This design was run with a modified .lib file in place of the original IHP SG13G2 PDK's. Gate delays, capacitances and power were changed (see the excerpt below), so these are not the results of the original IHP SG13G2. The PDK's .lef, .gds and wire RC files are unchanged.

--- src/rtl/alu_result_stage.sv ---
// alu_result_stage: registered hand-off between the ALU execute units and
// register-file writeback. It holds up to two completed results in a small FIFO
// and owns the committed NZCV status register, which is fed back to the ALU.
module alu_result_stage #(
    parameter int unsigned WIDTH   = 32,
    parameter int unsigned RD_BITS = 4
) (
    input  logic               clk,
    input  logic               rst_n,
    input  logic               in_valid_i,
    output logic               in_ready_o,
    input  logic [WIDTH-1:0]   result_i,
    input  logic [3:0]         new_flag_i,
    input  logic               s_i,
    input  logic [RD_BITS-1:0] rd_i,
    input  logic               wr_en_i,
    input  logic               flush_i,
    output logic               out_valid_o,
    input  logic               out_ready_i,
    output logic [WIDTH-1:0]   out_result_o,
    output logic [RD_BITS-1:0] out_rd_o,
    output logic               out_wr_en_o,
    output logic [3:0]         flag_o
);

    localparam int unsigned EntryW = WIDTH + RD_BITS + 1;

    logic [EntryW-1:0] mem_q [2];
    logic [EntryW-1:0] last_q;
    logic [EntryW-1:0] head;
    logic [EntryW-1:0] out_entry;
    logic [1:0]        count_q, count_d;
    logic              wr_ptr_q, wr_ptr_d;
    logic              rd_ptr_q, rd_ptr_d;
    logic [3:0]        flag_q, flag_d;
    logic              push, pop;

    // Handshake decode uses registered occupancy only, so no input reaches an output.
    assign in_ready_o  = (count_q != 2'd2);
    assign out_valid_o = (count_q != 2'd0);
    assign push        = in_valid_i & in_ready_o & ~flush_i;
    assign pop         = out_valid_o & out_ready_i;

    // When empty, outputs show the most recently popped entry instead of a stale slot.
    assign head      = mem_q[rd_ptr_q];
    assign out_entry = out_valid_o ? head : last_q;

    assign out_result_o = out_entry[EntryW-1 -: WIDTH];
    assign out_rd_o     = out_entry[RD_BITS:1];
    assign out_wr_en_o  = out_entry[0];
    assign flag_o       = flag_q;

    // Next-state for occupancy, pointers and the status register.
    always_comb begin
        count_d  = count_q;
        wr_ptr_d = wr_ptr_q;
        rd_ptr_d = rd_ptr_q;
        flag_d   = flag_q;
        if (flush_i) begin
            count_d  = 2'd0;
            wr_ptr_d = 1'b0;
            rd_ptr_d = 1'b0;
        end else begin
            if (push) begin
                wr_ptr_d = ~wr_ptr_q;
            end
            if (pop) begin
                rd_ptr_d = ~rd_ptr_q;
            end
            if (push && !pop) begin
                count_d = count_q + 2'd1;
            end else if (pop && !push) begin
                count_d = count_q - 2'd1;
            end
        end
        // Flags commit at accept time; a later flush never rolls them back.
        if (push && s_i) begin
            flag_d = new_flag_i;
        end
    end

    // Control state registers.
    always_ff @(posedge clk or negedge rst_n) begin
        if (!rst_n) begin
            count_q  <= 2'd0;
            wr_ptr_q <= 1'b0;
            rd_ptr_q <= 1'b0;
            flag_q   <= 4'b0000;
        end else begin
            count_q  <= count_d;
            wr_ptr_q <= wr_ptr_d;
            rd_ptr_q <= rd_ptr_d;
            flag_q   <= flag_d;
        end
    end

    // Entry storage and the last-delivered entry; a pop in a flush cycle still counts.
    always_ff @(posedge clk or negedge rst_n) begin
        if (!rst_n) begin
            mem_q[0] <= '0;
            mem_q[1] <= '0;
            last_q   <= '0;
        end else begin
            if (push) begin
                mem_q[wr_ptr_q] <= {result_i, rd_i, wr_en_i};
            end
            if (pop) begin
                last_q <= head;
            end
        end
    end

endmodule

--- config.mk ---
export PLATFORM = ihp-sg13g2
export DESIGN_NAME = alu_result_stage
export DESIGN_NICKNAME = d
export VERILOG_FILES = /design/src/rtl/alu_result_stage.sv
export SDC_FILE = /design/constraint.sdc
export NUM_CORES = 1
export LEC_CHECK = 0
export CAP_MARGIN = 10
export CORE_MARGIN = 22
export CORE_UTILIZATION = 35
export DETAILED_ROUTE_END_ITERATION = 8
export DONT_BUFFER_PORTS = 1
export GPL_TIMING_DRIVEN = 1
export LIB_FILES = /design/modified/sg13g2_stdcell_typ_1p20V_25C.lib
export PLACE_DENSITY = 0.62
export SETUP_SLACK_MARGIN = 0.05
export SYNTH_ARGS = -nofsm -noshare
export SYNTH_HDL_FRONTEND = slang
export SYNTH_SLANG_ARGS = --single-unit
--- constraint.sdc ---
create_clock -name clk -period 1 [get_ports clk]
set_input_delay 0.1 -clock clk [delete_from_list [all_inputs] [get_ports clk]]
set_output_delay 0.1 -clock clk [all_outputs]
set_load 0.01 [all_outputs]
--- ihp-sg13g2_excerpts/config.mk ---
# Excerpt of ihp-sg13g2/config.mk
# The design's config.mk overrides what is set with ?=.
export DONT_USE_CELLS += \
sg13g2_lgcp_1 \
sg13g2_sighold \
sg13g2_slgcp_1 \
sg13g2_dfrbp_2
export CORE_MARGIN ?= 17.5
export PLACE_DENSITY ?= 0.65
export MIN_ROUTING_LAYER    ?= Metal2
export MAX_ROUTING_LAYER    ?= Metal5
--- ihp-sg13g2_excerpts/tech.lef ---
# Excerpt of ihp-sg13g2/lef/sg13g2_tech.lef
LAYER Metal2
  TYPE ROUTING ;
  DIRECTION VERTICAL ;
  PITCH 0.48 ;
  WIDTH 0.20 ;
END Metal2
LAYER Metal3
  TYPE ROUTING ;
  DIRECTION HORIZONTAL ;
  PITCH 0.42 ;
  WIDTH 0.20 ;
END Metal3
LAYER Metal4
  TYPE ROUTING ;
  DIRECTION VERTICAL ;
  PITCH 0.48 ;
  WIDTH 0.20 ;
END Metal4
LAYER Metal5
  TYPE ROUTING ;
  DIRECTION HORIZONTAL ;
  PITCH 0.42 ;
  WIDTH 0.20 ;
END Metal5
# Excerpt of ihp-sg13g2/lef/sg13g2_stdcell.lef
SITE CoreSite
  CLASS CORE ;
  SIZE 0.48 BY 3.78 ;
END CoreSite
--- ihp-sg13g2_excerpts/setRC.tcl ---
# Excerpt of ihp-sg13g2/setRC.tcl
# Resistance in kohm and capacitance in pF, per um of wire. Final timing uses extracted values instead.
set_layer_rc -layer Metal2 -resistance 2.53519E-03 -capacitance 1.69121E-04
set_layer_rc -layer Metal3 -resistance 1.54329E-03 -capacitance 1.82832E-04
set_layer_rc -layer Metal4 -resistance 6.31424E-04 -capacitance 1.66454E-04
set_layer_rc -layer Metal5 -resistance 6.84051E-04 -capacitance 8.57431E-05
set_wire_rc -signal -resistance 2.07259E-03 -capacitance 1.73072E-04
set_wire_rc -clock -resistance 2.48603E-03 -capacitance 1.44812E-04
--- ihp-sg13g2_excerpts/modified/cells.lib ---
/* Modified .lib (not the original IHP SG13G2 values) */
/* Excerpt of the modified library that the flow read. It holds, for a selection of cell families,
   the type with the most total area after synthesis of run 1. It also covers part of the worst
   setup path after synthesis of run 1. Delay tables are given for some arcs of that path, cut to
   the rows and columns near its slews and loads. Where several tables fit an arc's edges, the
   slowest sets its delay; tables that set no delay on this path are left out. The other tables are
   samples, cut to their first index points. Other cells, attributes and tables are omitted. */
/* /design/modified/sg13g2_stdcell_typ_1p20V_25C.lib (modified) */
library (sg13g2_stdcell_typ_1p20V_25C) {
  delay_model : table_lookup;
  capacitive_load_unit (1,pf);
  leakage_power_unit : "1pW";
  time_unit : "1ns";
  voltage_unit : "1V";
  input_threshold_pct_fall : 50;
  input_threshold_pct_rise : 50;
  nom_voltage : 1.2;
  output_threshold_pct_fall : 50;
  output_threshold_pct_rise : 50;
  slew_lower_threshold_pct_fall : 20;
  slew_lower_threshold_pct_rise : 20;
  slew_upper_threshold_pct_fall : 80;
  slew_upper_threshold_pct_rise : 80;
  power_lut_template (POWER_7x7ds1) {
    variable_1 : input_transition_time;
    variable_2 : total_output_net_capacitance;
  }
  lu_table_template (TIMING_DELAY_7x7ds1) {
    variable_1 : input_net_transition;
    variable_2 : total_output_net_capacitance;
  }
  power_lut_template (passive_POWER_7x1ds1) {
    variable_1 : input_transition_time;
  }
  cell (sg13g2_a21oi_1) {
    area : 9.072;
    cell_leakage_power : 206.059;
    pin (Y) {
      direction : "output";
      function : "!((A1*A2)+B1)";
      timing () {
        related_pin : "A1";
        timing_sense : negative_unate;
        timing_type : combinational;
        cell_rise (TIMING_DELAY_7x7ds1) {
          index_1 ("0.0186, 0.0966");
          index_2 ("0.001, 0.0234");
          values ( \
            "0.0290843, 0.110796", \
            "0.0450416, 0.13092" \
          );
        }
      }
    }
    pin (A1) {
      direction : "input";
      capacitance : 0.00406879;
    }
    pin (A2) {
      direction : "input";
      capacitance : 0.00411681;
    }
    pin (B1) {
      direction : "input";
      capacitance : 0.00388569;
    }
  }
  cell (sg13g2_and2_1) {
    area : 9.072;
    cell_leakage_power : 229.809;
    pin (X) {
      direction : "output";
      function : "(A*B)";
      timing () {
        related_pin : "A";
        timing_sense : positive_unate;
        timing_type : combinational;
        cell_rise (TIMING_DELAY_7x7ds1) {
          index_1 ("0.0186, 0.0966");
          index_2 ("0.001, 0.0234");
          values ( \
            "0.0656345, 0.133731", \
            "0.0975023, 0.166563" \
          );
        }
      }
    }
    pin (A) {
      direction : "input";
      capacitance : 0.00231373;
    }
    pin (B) {
      direction : "input";
      capacitance : 0.00230787;
    }
  }
  cell (sg13g2_buf_8) {
    area : 23.5872;
    cell_leakage_power : 1426.94;
    pin (X) {
      direction : "output";
      function : "A";
      timing () {
        related_pin : "A";
        timing_sense : positive_unate;
        timing_type : combinational;
        cell_rise (TIMING_DELAY_7x7ds1) {
          index_1 ("0.0186, 0.0966, 0.174");
          index_2 ("0.001, 0.1872, 0.312");
          values ( \
            "0.0407854, 0.093959, 0.125982", \
            "0.0683853, 0.122417, 0.154331", \
            "0.0863415, 0.141807, 0.173652" \
          );
        }
      }
      internal_power () {
        related_pin : "A";
        rise_power (POWER_7x7ds1) {
          index_1 ("0.0186, 0.0966");
          index_2 ("0.001, 0.1872, 0.312");
          values ( \
            "0.0402275, 0.0448283, 0.045061", \
            "0.0394351, 0.0426187, 0.0437195" \
          );
        }
      }
    }
    pin (A) {
      direction : "input";
      capacitance : 0.0107072;
    }
  }
  cell (sg13g2_dfrbpq_1) {
    area : 48.9888;
    cell_leakage_power : 1061.87;
    pin (Q) {
      direction : "output";
      function : "IQ";
      timing () {
        related_pin : "CLK";
        timing_sense : non_unate;
        timing_type : rising_edge;
        cell_rise (TIMING_DELAY_7x7ds1) {
          index_1 ("0.0186, 0.0966");
          index_2 ("0.001, 0.0234, 0.039");
          values ( \
            "0.178196, 0.252574, 0.301954", \
            "0.221027, 0.29606, 0.345573" \
          );
        }
      }
    }
    pin (CLK) {
      direction : "input";
      capacitance : 0.00282507;
      internal_power () {
        rise_power (passive_POWER_7x1ds1) {
          index_1 ("0.0186, 0.0966");
          values ( \
            "0.0110468, 0.0106605" \
          );
        }
      }
    }
    pin (D) {
      direction : "input";
      capacitance : 0.00144801;
    }
    pin (RESET_B) {
      direction : "input";
      capacitance : 0.00518839;
    }
    ff (IQ,IQN) {
      clear : "RESET_B'";
      clocked_on : "CLK";
      next_state : "D";
    }
  }
  cell (sg13g2_inv_1) {
    area : 5.4432;
    cell_leakage_power : 101.435;
    pin (Y) {
      direction : "output";
      function : "!(A)";
    }
    pin (A) {
      direction : "input";
      capacitance : 0.0031542;
    }
  }
  cell (sg13g2_inv_4) {
    area : 10.8864;
    pin (Y) {
      direction : "output";
      function : "!(A)";
      timing () {
        related_pin : "A";
        timing_sense : negative_unate;
        timing_type : combinational;
        cell_fall (TIMING_DELAY_7x7ds1) {
          index_1 ("0.0186, 0.0966");
          index_2 ("0.001, 0.0936, 0.156");
          values ( \
            "0.0141502, 0.0627394, 0.0930404", \
            "0.0278229, 0.102379, 0.135342" \
          );
        }
      }
    }
    pin (A) {
      direction : "input";
      capacitance : 0.0123432;
    }
  }
  cell (sg13g2_mux2_1) {
    area : 18.144;
    cell_leakage_power : 692.213;
    pin (X) {
      direction : "output";
      function : "(!S*A0)+(S*A1)";
      timing () {
        related_pin : "S";
        timing_sense : negative_unate;
        timing_type : combinational;
        when : "(A0 * !A1)";
        cell_fall (TIMING_DELAY_7x7ds1) {
          index_1 ("0.0186, 0.0966, 0.174");
          index_2 ("0.001, 0.0234, 0.039");
          values ( \
            "0.102569, 0.151466, 0.1782", \
            "0.127274, 0.176118, 0.202942", \
            "0.143017, 0.191773, 0.218708" \
          );
        }
      }
      internal_power () {
        related_pin : "S";
        rise_power (POWER_7x7ds1) {
          index_1 ("0.0186, 0.0966, 0.174");
          index_2 ("0.001, 0.0234");
          values ( \
            "0.00953061, 0.00993024", \
            "0.0094347, 0.00981407", \
            "0.00940194, 0.00970697" \
          );
        }
      }
    }
    pin (A0) {
      direction : "input";
      capacitance : 0.00272494;
    }
    pin (A1) {
      direction : "input";
      capacitance : 0.00282692;
    }
    pin (S) {
      direction : "input";
      capacitance : 0.0049493;
    }
  }
  cell (sg13g2_nand3_1) {
    area : 9.072;
    cell_leakage_power : 176.113;
    pin (Y) {
      direction : "output";
      function : "!(A*B*C)";
      timing () {
        related_pin : "B";
        timing_sense : negative_unate;
        timing_type : combinational;
        cell_rise (TIMING_DELAY_7x7ds1) {
          index_1 ("0.0186, 0.0966");
          index_2 ("0.001, 0.0234");
          values ( \
            "0.0248112, 0.0782001", \
            "0.0479195, 0.114595" \
          );
        }
      }
    }
    pin (A) {
      direction : "input";
      capacitance : 0.00293737;
    }
    pin (B) {
      direction : "input";
      capacitance : 0.00306968;
    }
    pin (C) {
      direction : "input";
      capacitance : 0.00303875;
    }
  }
  cell (sg13g2_nor2b_2) {
    area : 12.7008;
    cell_leakage_power : 418.349;
    pin (Y) {
      direction : "output";
      function : "!(A+!B_N)";
      timing () {
        related_pin : "B_N";
        timing_sense : positive_unate;
        timing_type : combinational;
        cell_rise (TIMING_DELAY_7x7ds1) {
          index_1 ("0.0966, 0.174");
          index_2 ("0.001, 0.0468");
          values ( \
            "0.0699504, 0.151276", \
            "0.085098, 0.1669" \
          );
        }
      }
    }
    pin (A) {
      direction : "input";
      capacitance : 0.0065224;
    }
    pin (B_N) {
      direction : "input";
      capacitance : 0.00308254;
    }
  }
  cell (sg13g2_o21ai_1) {
    area : 9.072;
    cell_leakage_power : 354.592;
    pin (Y) {
      direction : "output";
      function : "!((A1+A2)*B1)";
      timing () {
        related_pin : "A1";
        timing_sense : negative_unate;
        timing_type : combinational;
        cell_rise (TIMING_DELAY_7x7ds1) {
          index_1 ("0.0186, 0.0966");
          index_2 ("0.001, 0.0234");
          values ( \
            "0.0588205, 0.196792", \
            "0.0839065, 0.225308" \
          );
        }
      }
    }
    pin (A1) {
      direction : "input";
      capacitance : 0.00441673;
    }
    pin (A2) {
      direction : "input";
      capacitance : 0.00437619;
    }
    pin (B1) {
      direction : "input";
      capacitance : 0.00420462;
    }
  }
  cell (sg13g2_xor2_1) {
    area : 14.5152;
    cell_leakage_power : 524.88;
    pin (X) {
      direction : "output";
      function : "(A^B)";
      timing () {
        related_pin : "A";
        timing_sense : non_unate;
        timing_type : combinational;
        cell_rise (TIMING_DELAY_7x7ds1) {
          index_1 ("0.0186, 0.0966");
          index_2 ("0.001, 0.0234, 0.039");
          values ( \
            "0.0546154, 0.17732, 0.261361", \
            "0.0812258, 0.208103, 0.292417" \
          );
        }
      }
    }
    pin (A) {
      direction : "input";
      capacitance : 0.00637725;
    }
    pin (B) {
      direction : "input";
      capacitance : 0.00570053;
    }
  }
}
(results with the modified .lib)
* Word level (Yosys, flattened, before mapping)
Index checks and enable logic that the tools add are counted.
** Storage, ports and cells
- Output and inout bits :: 43
- Input bits :: 47
- Word-level logic and storage cells :: 45
- Bits in registers :: 119
** Operators by class
- $lt $le $gt $ge :: 3
- Bitwise operators :: 8
- $add $sub $neg :: 2
- Reduce and logical (&&, ||, !) cells :: 10
- Muxes and demuxes :: 14
- Eq/ne operators :: 1
** Operator list (number)
- 37-bit two-way mux :: 5
- 74-bit bitwise mux :: 1
- 37-bit demux with 1-bit select :: 1
- 2-bit two-way mux :: 3
- 2-bit nonzero test :: 3
- 2-bit >= comparator, second input constant :: 2
- 1-bit logical AND :: 4
- 1-bit two-way mux :: 4
- 1-bit inverter with 2-bit output :: 2
- 1-bit AND :: 3
- 1-bit inverter :: 3
- 3-bit nonzero test :: 1
- 2-bit by 1-bit adder with 2-bit output, second input constant :: 1
- 1-bit logical NOT :: 2
- 2-bit by 1-bit less-than comparator with 1-bit output, second input constant :: 1
- 2-bit != test, second input constant :: 1
- 2-bit by 1-bit subtractor with 2-bit output, second input constant :: 1

* Depth between registers and ports, before layout
Gate-level depths: netlist of run 1.
- Depth in word-level cells :: 8
- Gate-level depth with buffers :: 6
- Depth with buffers taken out :: 4

* Least setup slack after synthesis of run 1
OpenSTA, ideal clock, no wires.
- Path kind :: register to register
- From :: reg count_q[1]
- To :: reg mem_q[10] (netlist name)
- Path slack :: 0.180 ns
- Setup time :: 0.135 ns
- Data required time :: 0.865 ns
- Clock period less this slack :: 0.820 ns
- Stages on the path, launching flop included :: 7
- Arrival :: 0.685 ns
- Buffers on the path :: 2
- Path through :: dfrbpq_1 nor2b_2 inv_4 nand3_1 buf_8 buf_16 mux2_1
** On the way
- Longest elaborated chain between the ends :: 3
** Ends and longest elaborated chain
- start, declared :: RTL line 32 : logic [1:0] count_q, count_d;
- start signal, assigned :: RTL line 90 : count_q <= count_d;
- 2-bit != test :: RTL line 39 : assign in_ready_o = (count_q != 2'd2);
- via in_ready_o :: RTL line 11 : output logic in_ready_o,
- 1-bit AND (2 in series) :: RTL line 41 : assign push = in_valid_i & in_ready_o & ~flush_i;
- end signal, assigned by index :: RTL line 105 : mem_q[wr_ptr_q] <= {result_i, rd_i, wr_en_i};
- end, declared :: RTL line 28 : logic [EntryW-1:0] mem_q [2];
The timed path passes the listed nets, and every way through them passes these cells.
A chain may end at the register's enable or synchronous reset.

* Final worst setup path of run 1
- From :: reg count_q[0]
- To :: out out_result_o[5]
** On the way
- Longest elaborated chain between the ends :: 2
** Ends and longest elaborated chain
- 2-bit nonzero test :: RTL line 40 : assign out_valid_o = (count_q != 2'd0);
- 37-bit two-way mux :: RTL line 46 : assign out_entry = out_valid_o ? head : last_q;
- end, declared :: RTL line 20 : output logic [WIDTH-1:0] out_result_o,
Every way passes these cells.

* The excerpt's cells in the synthesized netlist of run 1
** Cells by type
- dfrbpq_1 :: number 119, total area 5829.7 µm²
- mux2_1 :: number 185, total area 3356.6 µm²
- buf_8 :: number 6, total area 141.5 µm²
- a21oi_1 :: number 4, total area 36.3 µm²
- nand3_1 :: number 3, total area 27.2 µm²
- nor2b_2 :: number 2, total area 25.4 µm²
- o21ai_1 :: number 2, total area 18.1 µm²
- xor2_1 :: number 1, total area 14.5 µm²
- inv_1 :: number 2, total area 10.9 µm²
- inv_4 :: number 1, total area 10.9 µm²
- and2_1 :: number 1, total area 9.1 µm²
- other types (10) :: number 29, total area 455.4 µm²
- total :: number 355, total area 9935.7 µm²

* Slew, load and delay along the worst setup path after synthesis of run 1
OpenSTA, ideal clock, no wires.
** Start of the path
- Path kind :: register to register
- Launch clock arrival :: 0.0000 ns
** Arcs
- dfrbpq_1 :: timing arc CLK to Q, edge in and out rise to rise, input transition 0.0000 ns, fanout 6, output load 0.0217 pF, cell delay 0.2364 ns, arrival at the output 0.2364 ns
- nor2b_2 :: timing arc B_N to Y, edge in and out rise to rise, input transition 0.1100 ns, fanout 3, output load 0.0238 pF, cell delay 0.1130 ns, arrival at the output 0.3494 ns
- inv_4 :: timing arc A to Y, edge in and out rise to fall, input transition 0.0742 ns, fanout 5, output load 0.0225 pF, cell delay 0.0395 ns, arrival at the output 0.3890 ns
- nand3_1 :: timing arc B to Y, edge in and out fall to rise, input transition 0.0283 ns, fanout 1, output load 0.0109 pF, cell delay 0.0520 ns, arrival at the output 0.4409 ns
- buf_8 :: timing arc A to X, edge in and out rise to rise, input transition 0.0544 ns, fanout 10, output load 0.0999 pF, cell delay 0.0819 ns, arrival at the output 0.5228 ns
- buf_16 :: timing arc A to X, edge in and out rise to rise, input transition 0.0462 ns, fanout 10, output load 0.0500 pF, cell delay 0.0577 ns, arrival at the output 0.5805 ns
- mux2_1 :: timing arc S to X, edge in and out rise to fall, input transition 0.0201 ns, fanout 1, output load 0.0015 pF, cell delay 0.1040 ns, arrival at the output 0.6846 ns
** At the end point
- Arrival :: 0.6846 ns
- Data required time :: 0.8645 ns
- Path slack :: 0.1800 ns

(results with the modified .lib)
==> results of run 1 <==
[stage by stage]
stage               TNS, ps  cell area (um^2)  std cells  power, uW  utilization
floorplan                 0              9940        355      10500            -
global placement          0              9920        372      10900        0.355
finish                    0             13100        520      18800        0.469
detailed placement        0              9920        372      11000        0.355
global route          -1480             13100        520      19500        0.469
CTS                    -670             12800        499      18800        0.457
[per-layer routing]
layer   GRT usage  part of all wire
Metal5          0                 0
Metal4          0           0.00068
Metal3     0.0987              0.49
Metal2      0.120              0.51
[synthesized netlist by cell type (all sizes together)]
cell,instances,area [um^2]
a21o,1,12.7
a21oi,4,36.3
and2,1,9.07
buf,21,397
dfrbpq,119,5830
inv,3,21.8
mux2,190,3460
nand2b,2,18.1
nand3,3,27.2
nand3b,2,25.4
nor2,3,21.8
nor2b,2,25.4
nor4,1,21.8
o21ai,2,18.1
xor2,1,14.5
[sequential cells by signal, indices dropped and copies added, names as in the netlist]
register and count:
mem_q 74, last_q 37, flag_o 4, count_q 2, rd_ptr_q 1, wr_ptr_q 1
[repair_timing]
| item | CTS | global route |
|---|---|---|
| pin swaps | 2 | 2 |
| endpoints found under the setup margin | 49 | 83 |
| hold endpoints to repair | 84 | 9 |
| hold buffers | 46 | 1 |
| setup buffers | 23 | 20 |
| gates resized for setup | 61 | 25 |
[cells by family after synthesis]
group	Yosys count
mux	190
buf+inv	24
flops	119
simple gates	14
xor+xnor	1
compound gates	7
[layout make-up]
class / instances / area, um^2
Multi-Input combinational cell: 212 / 3720
Inverter: 3 / 21.8
Timing Repair Buffer: 128 / 1950
Clock buffer: 58 / 1570
Fill cell: 1502 / 14800
Sequential cell: 119 / 5830
[cells in the final DEF, fill, tap and decap left out, types with 3 or more instances in the layout]
cell type        n
nand3_1          3
buf_16          19
buf_8           59
buf_2           13
dlygate4sd3_1   47
mux2_1         166
buf_1           43
buf_4            5
mux2_2          24
a21oi_1          4
dfrbpq_1       117
[path summary, 6_finish.rpt]
kind / endpoint / depth (start not counted)
hold / removal: last_q[5] / 0
hold reg to reg: mem_q[24] / 1
setup reg to reg: last_q[36] / 8
setup / recovery: out_result_o[5] / 5
max in group asynchronous: last_q[11] / 1
min in group clk: count_q[0] / 3
[critical path, cell delays in order (launching register included)]
cell      delay, ps
dfrbpq_2        210
buf_8            60
nor2_2           60
buf_8            80
buf_2            70
mux2_2          140
[where the power goes]
part / switching [uW] / internal [uW]
clock network: 2060 / 5260
registers: 472 / 8290
logic: 912 / 1780
==> impl_metrics.toml, run 1 <==
[floorplan]
core_um2 = 27900
num_io_pins = 90
fp.dieW_um = 212
tap_cells = 0
fp.dieH_um = 212
start_util = 0.356
num_rows = 44
design.die.area_um2 = 45100

[drt]
wire_per_inst_um = 34.2
dr_wl_metal4_um = 12
drt_wl_total_um = 17800
ant_nets = 0
vias = 3223
wl_metal2_um = 9020
drtIter0Drc = 48
drc = 0
firstDrtPassIters = 3
wl_metal3_um = 8740
viasPerCell = 6.20

[cells_and_area]
area_growth_syn_to_layout_pct = 31.9
drive_above_1_share = 0.244
diodes = 0
nNetsFinal = 560

[global_route]
antenna_found_initial = 0
track_usage = 0.0542
gr-total-overflow = 0
grt_pass1_vias = 3776
grt_max_degree = 119
grt_first_pass_wirelength_um = 27300

[worst_hold_path]
hold_path.class = "input port to asynchronous set/reset pin"

[clock_tree]
numClockSinks = 119
root_buffer = "buf_8"
clk_latency_ps = 280
htreeDepth = 5
cts_buffers = 49
ctsLongestPathBuffers = 3
cts_tree = "done"
clk_pin_slew_worst_paths_ps = 20

[pwr]
power.leakage_uw = 2.33
peakVddDrop_mv = 15.1
p_per_area_nw_per_um2 = 1430

[yosys]
synth.cell_area_um2 = 9940
syn_inst = 355
yosys_warnings = 1
synth_cell_type_count = 21
syn_area_per_cell_um2 = 28.0
synth-seq-cells = 119
synth_comb_area_leader = "multiplexers"
synth_compound_area_frac = 0.00676
synth-simple-area-share = 0.0150
synth.area.mux_share = 0.348
synth_xor_area_frac = 0.00146
ys_seq_area_frac = 0.587
syn_nets = 402

[setup_path]
worst_setup_path_start_kind = "flip-flop"
cp_max_fo = 7
end_kind = "output pin"
cp.arrival_ps = 900
reg2reg_slack_ps = 30
r2r_start = "count_q[1]"
path_class = "flip-flop to output pin"
critical_path_required_ps = 900
critPathLaunch = "count_q[0]"

[timing]
slew_viol_final = 0
worst_slew_pin_slew_ps = 219
finClkSkew_ps = 10.5
drv_fanout = 2
max_freq_mhz = 1000
slew_headroom = 0.913
fin_crit_sh = 0.996
hold_ws_ps = -42.8
setup_viol = 0
grt_setup_unrepaired = "yes"
fin_crit_ps = 996
finalHoldViolations = 108
setup_slack_ps = 4.23

[status]
outcome = "complete, but fails checks"
violations = "hold timing, fanout limit"

[place]
gp_congestion = 0.529
hpwlAfterDp_um = 11800
portBuffers = 0
dp_worst_setup_slack_ps = 42.0

[run]
drv_cap = 0
Power figures use the tool's default switching activity.
==> run 2: changes to the inputs <==
CELL_PAD_IN_SITES_DETAIL_PLACEMENT = 0   (was unset)
CELL_PAD_IN_SITES_GLOBAL_PLACEMENT = 1   (was unset)
PLACE_DENSITY = 0.68   (was 0.62)
(results with the modified .lib)
==> run 2 against run 1 <==
Effect of this change:
- the flow finishes with violations (hold timing, fanout limit, setup timing)
- clock-buffer cell count unchanged
- first-iteration DRC count grew to 2.5 times the previous value
- final cell count down 1.5%
- clock skew down 3.3 ps
- register-to-register slack improved by 50 ps
- via count decreased by 0.22%
- power down 0.44%
- die area is the same
- clock power increased by 0.8%
- non-clock buffer count is 8 lower
==> impl_metrics.toml, run 2 (same netlist as run 1, synthesis figures left out) <==
[status]
outcome = "complete, but fails checks"
violations = "hold timing, fanout limit, setup timing"

[drt]
dr_wl_metal4_um = 43
drc = 0
drtIter0Drc = 121
vias = 3216
firstDrtPassIters = 4
viasPerCell = 6.28
wl_metal3_um = 8580
wire_per_inst_um = 35.0
wl_metal2_um = 9290
drt_wl_total_um = 17900
ant_nets = 0

[timing]
max_freq_mhz = 997
grt_setup_unrepaired = "yes"
slew_headroom = 0.937
finalHoldViolations = 91
drv_fanout = 1
fin_crit_ps = 1000
fin_setup_tns_ps = -8.48
worst_slew_pin_slew_ps = 159
setup_slack_ps = -3.51
setup_viol = 5
slew_viol_final = 0
fin_crit_sh = 1.00
finClkSkew_ps = 7.16
hold_ws_ps = -40.8

[floorplan]
num_rows = 44
start_util = 0.356
tap_cells = 0
core_um2 = 27900
num_io_pins = 90
fp.dieW_um = 212
fp.dieH_um = 212
design.die.area_um2 = 45100

[cells_and_area]
area_growth_syn_to_layout_pct = 29.8
regMostFlops = "mem_q"
finish.instance_area_um2 = 12900
nNetsFinal = 552
largest_reg_flops = 74
drive_above_1_share = 0.219
diodes = 0
final_cell_mix = "mux2_1 (174), dfrbpq_1 (116), buf_8 (51), dlygate4sd3_1 (49), buf_1 (41)"
final_cells = 512
layout_commonest_cell = "mux2_1"

[worst_hold_path]
hold_path.class = "input port to asynchronous set/reset pin"

[setup_path]
cp.arrival_ps = 900
slowest_stage = "dfrbpq_2"
worst_setup_path_start_kind = "flip-flop"
cp_num_buf_inv = 2
cp_num_cells = 4
path_class = "flip-flop to output pin"
max_stage_delay_ps = 240
cp_max_fo = 8
rr_worst_depth = 7
cp_top_family = "flip-flops"
critical_path_required_ps = 900
end_kind = "output pin"
cp_common_cell = "mux2_1"
crit_chain = "buf_8 > buf_16 > mux2_1 > mux2_1"

[clock_tree]
root_buffer = "buf_8"
cts_tree = "done"
clk_latency_ps = 280
ctsLongestPathBuffers = 3
cts_buffers = 49
clk_pin_slew_worst_paths_ps = 20
htreeDepth = 5
numClockSinks = 119

[place]
placed_cells = 372
portBuffers = 0
hpwlAfterDp_um = 11800
placed_area_um2 = 9970
gp_congestion = 0.508

[global_route]
grt_pass1_vias = 3803
antenna_found_initial = 0
gr-total-overflow = 0
grt_max_degree = 119
grt_first_pass_wirelength_um = 27200
track_usage = 0.0547

[pwr]
power.leakage_uw = 2.34
p_total_uw = 18700
peakVddDrop_mv = 13.3
p_per_area_nw_per_um2 = 1450

[run]
drv_cap = 0
==> run 2: cell count changes in the layout (fill, tap and decap cells not counted), moves of 2 or more <==
cell	before	now
buf_1	43	41
buf_4	5	7
buf_8	59	51
dlygate4sd3_1	47	49
mux2_1	166	174
mux2_2	24	16
==> run 2: layout make-up <==
type	instances	area [um^2]
sequential	119	5840
fill	1525	15000
inverter	3	21.8
clock buffer	58	1570
timing repair buffer	120	1760
multi-input combinational	212	3710
==> run 2: stage by stage <==
step / setup slack, ps / utilization
after floorplan: 180 / -
after global placement: 8.72 / 0.357
after detailed placement: -7.31 / 0.357
after CTS: -29.5 / 0.453
after global routing: -73.4 / 0.461
final: -3.51 / 0.461
==> run 2: repair_timing <==
action | in CTS | in global routing
endpoints found under the hold margin | 84 | 3
setup buffers | 19 | 14
hold buffers | 47 | 2
pin swaps | 2 | 1
gates resized for setup | 39 | 13
setup endpoints to repair | 90 | 48
==> run 2: final timing paths <==
kind	startpoint	end	slack, ps
max	rd_ptr_q	out_result_o[19]	-4
min	rst_n	mem_q[1]	-40
max reg2reg	count_q[1]	mem_q[22]	80
min reg2reg	mem_q[5]	mem_q[5]	310
max in group asynchronous	rst_n	flag_o[2]	710
min in group clk	out_ready_i	count_q[0]	20
==> run 2: layer usage <==
metal	global-route usage	share of wire
Metal2	0.126	0.52
Metal3	0.0959	0.48
Metal4	0	0.0024
Metal5	0	0
==> run 2: power by group <==
part	switching, uW	internal [uW]	total, uW
clock	2110	5270	7380
sequential	465	8290	8760
combinational	876	1690	2570
total	3450	15300	18700
==> run 3: changes to the inputs <==
ABC_AREA = 1   (was unset)
PLACE_DENSITY = 0.72   (was 0.68)
(results with the modified .lib)
==> run 3 against run 2 <==
Effect of this change:
- critical path type unchanged
- sequential share of layout area decreased by 2.1 points
- the flow finishes with violations (hold timing, fanout limit)
- flip-flop and latch count unchanged
- non-clock buffer count increased by 23
- combinational power increased by 150%
- design area increased by 4.8%
==> impl_metrics.toml, run 3 <==
[timing]
setup_slack_ps = 41.6
fin_crit_ps = 958
slew_viol_final = 0
finClkSkew_ps = 9.17
finalHoldViolations = 80
slew_headroom = 0.917
worst_slew_pin_slew_ps = 207
max_freq_mhz = 1040
grt_setup_unrepaired = "yes"
fin_crit_sh = 0.958
hold_ws_ps = -49.9
setup_viol = 0
drv_fanout = 1

[setup_path]
cp_max_fo = 7
r2r_start = "count_q[1]"
path_class = "flip-flop to output pin"
critical_path_required_ps = 900
worst_setup_path_start_kind = "flip-flop"
reg2reg_slack_ps = 90
r2r_end = "mem_q[65]"
end_kind = "output pin"
cp.arrival_ps = 860
rr_worst_depth = 10

[global_route]
track_usage = 0.0601
grt_first_pass_wirelength_um = 31400
grt_pass1_vias = 4741
antenna_found_initial = 0
grt_max_degree = 119
gr-total-overflow = 0

[worst_hold_path]
hold_path.class = "input port to asynchronous set/reset pin"

[drt]
viasPerCell = 5.68
dr_wl_metal4_um = 190
wl_metal3_um = 8650
firstDrtPassIters = 4
drc = 0
wire_per_inst_um = 26.1
wl_metal2_um = 11500
vias = 4423
drt_wl_total_um = 20400
ant_nets = 0
highest_layer = "Metal5"
drtIter0Drc = 125

[cells_and_area]
largest_reg_flops = 74
fin_util = 0.465
final_cell_mix = "nor2_1 (129), a21oi_1 (119), dfrbpq_1 (116), inv_1 (85), buf_1 (58)"
area_growth_syn_to_layout_pct = 31.7
drive_above_1_share = 0.232
nNetsFinal = 819
regMostFlops = "mem_q"
final_cells = 779
diodes = 0
fillers = 1680
layout_commonest_cell = "nor2_1"

[yosys]
yosysMostFrequentCell = "nor2_1"
synth_compound_area_frac = 0.137
syn_inst = 615
synth_top_area_share = 0.568
synthTopCellsByArea = "dfrbpq_1 (57%), a21oi_1 (14%), nor2_1 (11%)"
yosys_warnings = 1
yosys.area.top_type = "dfrbpq_1"
synth_comb_area_leader = "compound AO/OA/AOI/OAI gates"
syn_area_per_cell_um2 = 16.7
synth_common_cells = "nor2_1 (162), a21oi_1 (153), dfrbpq_1 (119), inv_1 (86), mux2_1 (37)"
synthFlopType = "dfrbpq_1"
synth_cell_type_count = 16
synth_xor_area_frac = 0
syn_nets = 662
synth-simple-area-share = 0.131
synth.area.mux_share = 0.0654
synth.cell_area_um2 = 10300
ys_seq_area_frac = 0.568
synth-seq-cells = 119

[place]
hpwlAfterDp_um = 13900
portBuffers = 0
placed_cells = 648
gp_congestion = 0.505
dp_worst_setup_slack_ps = 63.7

[pwr]
power_switching_uw = 6290
p_total_uw = 23500
seq_power_share = 0.415
p_per_area_nw_per_um2 = 1740
p_sw_frac = 0.268
peakVddDrop_mv = 20.6
pwr-share-comb = 0.272
p_int_uw = 17200
power.leakage_uw = 2.33
pwr-share-clk = 0.313

[clock_tree]
numClockSinks = 119
clk_latency_ps = 280
root_buffer = "buf_8"
htreeDepth = 5
ctsLongestPathBuffers = 3
clk_pin_slew_worst_paths_ps = 20
cts_tree = "done"
cts_buffers = 49

[floorplan]
fp.dieW_um = 215
start_util = 0.353
fp.dieH_um = 215
tap_cells = 0
num_rows = 45
design.die.area_um2 = 46300
core_um2 = 29100
num_io_pins = 90

[run]
drv_cap = 0

[status]
outcome = "complete, but fails checks"
violations = "hold timing, fanout limit"
run 3: worst max-delay path by stage:
stage,start,end,depth (start not counted)
4_1_cts,rd_ptr_q,out_result_o[5],5
2_1_floorplan,count_q[0],mem_q[37],8
5_1_grt,rd_ptr_q,out_result_o[19],5
6_report,rd_ptr_q,out_result_o[17],5
3_3_place_gp,count_q[0],mem_q[1],8
3_5_place_dp,count_q[0],mem_q[43],8
run 3: layout make-up:
cell class,instances,area (um^2),area share
Timing Repair Buffer,143,1890,0.140
Clock buffer,58,1570,0.116
Multi-Input combinational cell,370,3720,0.276
Inverter,89,492,0.0364
Sequential cell,119,5840,0.432
run 3: critical path, stage by stage, from the launching register on:
cell and delay [ps]:
dfrbpq_2 230, buf_8 80, buf_8 60, mux2_2 140, nor2_2 40, a21oi_2 30
run 3: cell families (layout without fill, tap and decap cells):
logic type,after synthesis,in the layout
AOI/OAI and AO/OA,154,154
buffers and inverters,126,290
DFF,119,119
muxes,37,37
and+or+nand+nor,179,179
run 3: routing by layer:
metal / GRT usage / up-vias
Metal2: 0.154 / 1982
Metal3: 0.0936 / 51
Metal4: 0 / 3
Metal5: 0 / -
Metal1: - / 2387
run 3: power groups by stage:
stage / clock (uW) / sequential, uW / combinational [uW]
after floorplan: 0 / 9570 / 3580
after global placement: 0 / 9720 / 4480
after detailed placement: 0 / 9760 / 4610
after CTS: 7430 / 9740 / 5860
after global routing: 7720 / 9870 / 7090
final: 7350 / 9740 / 6400
run 3: repair_timing:
| action | in CTS | in global routing |
|---|---|---|
| cloned | 0 | 0 |
| hold endpoints to repair | 83 | 2 |
| gates resized for setup | 91 | 57 |
| pin swaps | 0 | 1 |
| setup endpoints to repair | 38 | 97 |
| hold buffers | 43 | 3 |
| setup buffers | 13 | 14 |
run 3: per-stage QoR:
stage	area, um^2	TNS (ps)
3_5_place_dp	10300	0
6_report	13500	0
5_1_grt	13500	-781
4_1_cts	13100	0
2_1_floorplan	10300	0
3_3_place_gp	10300	0
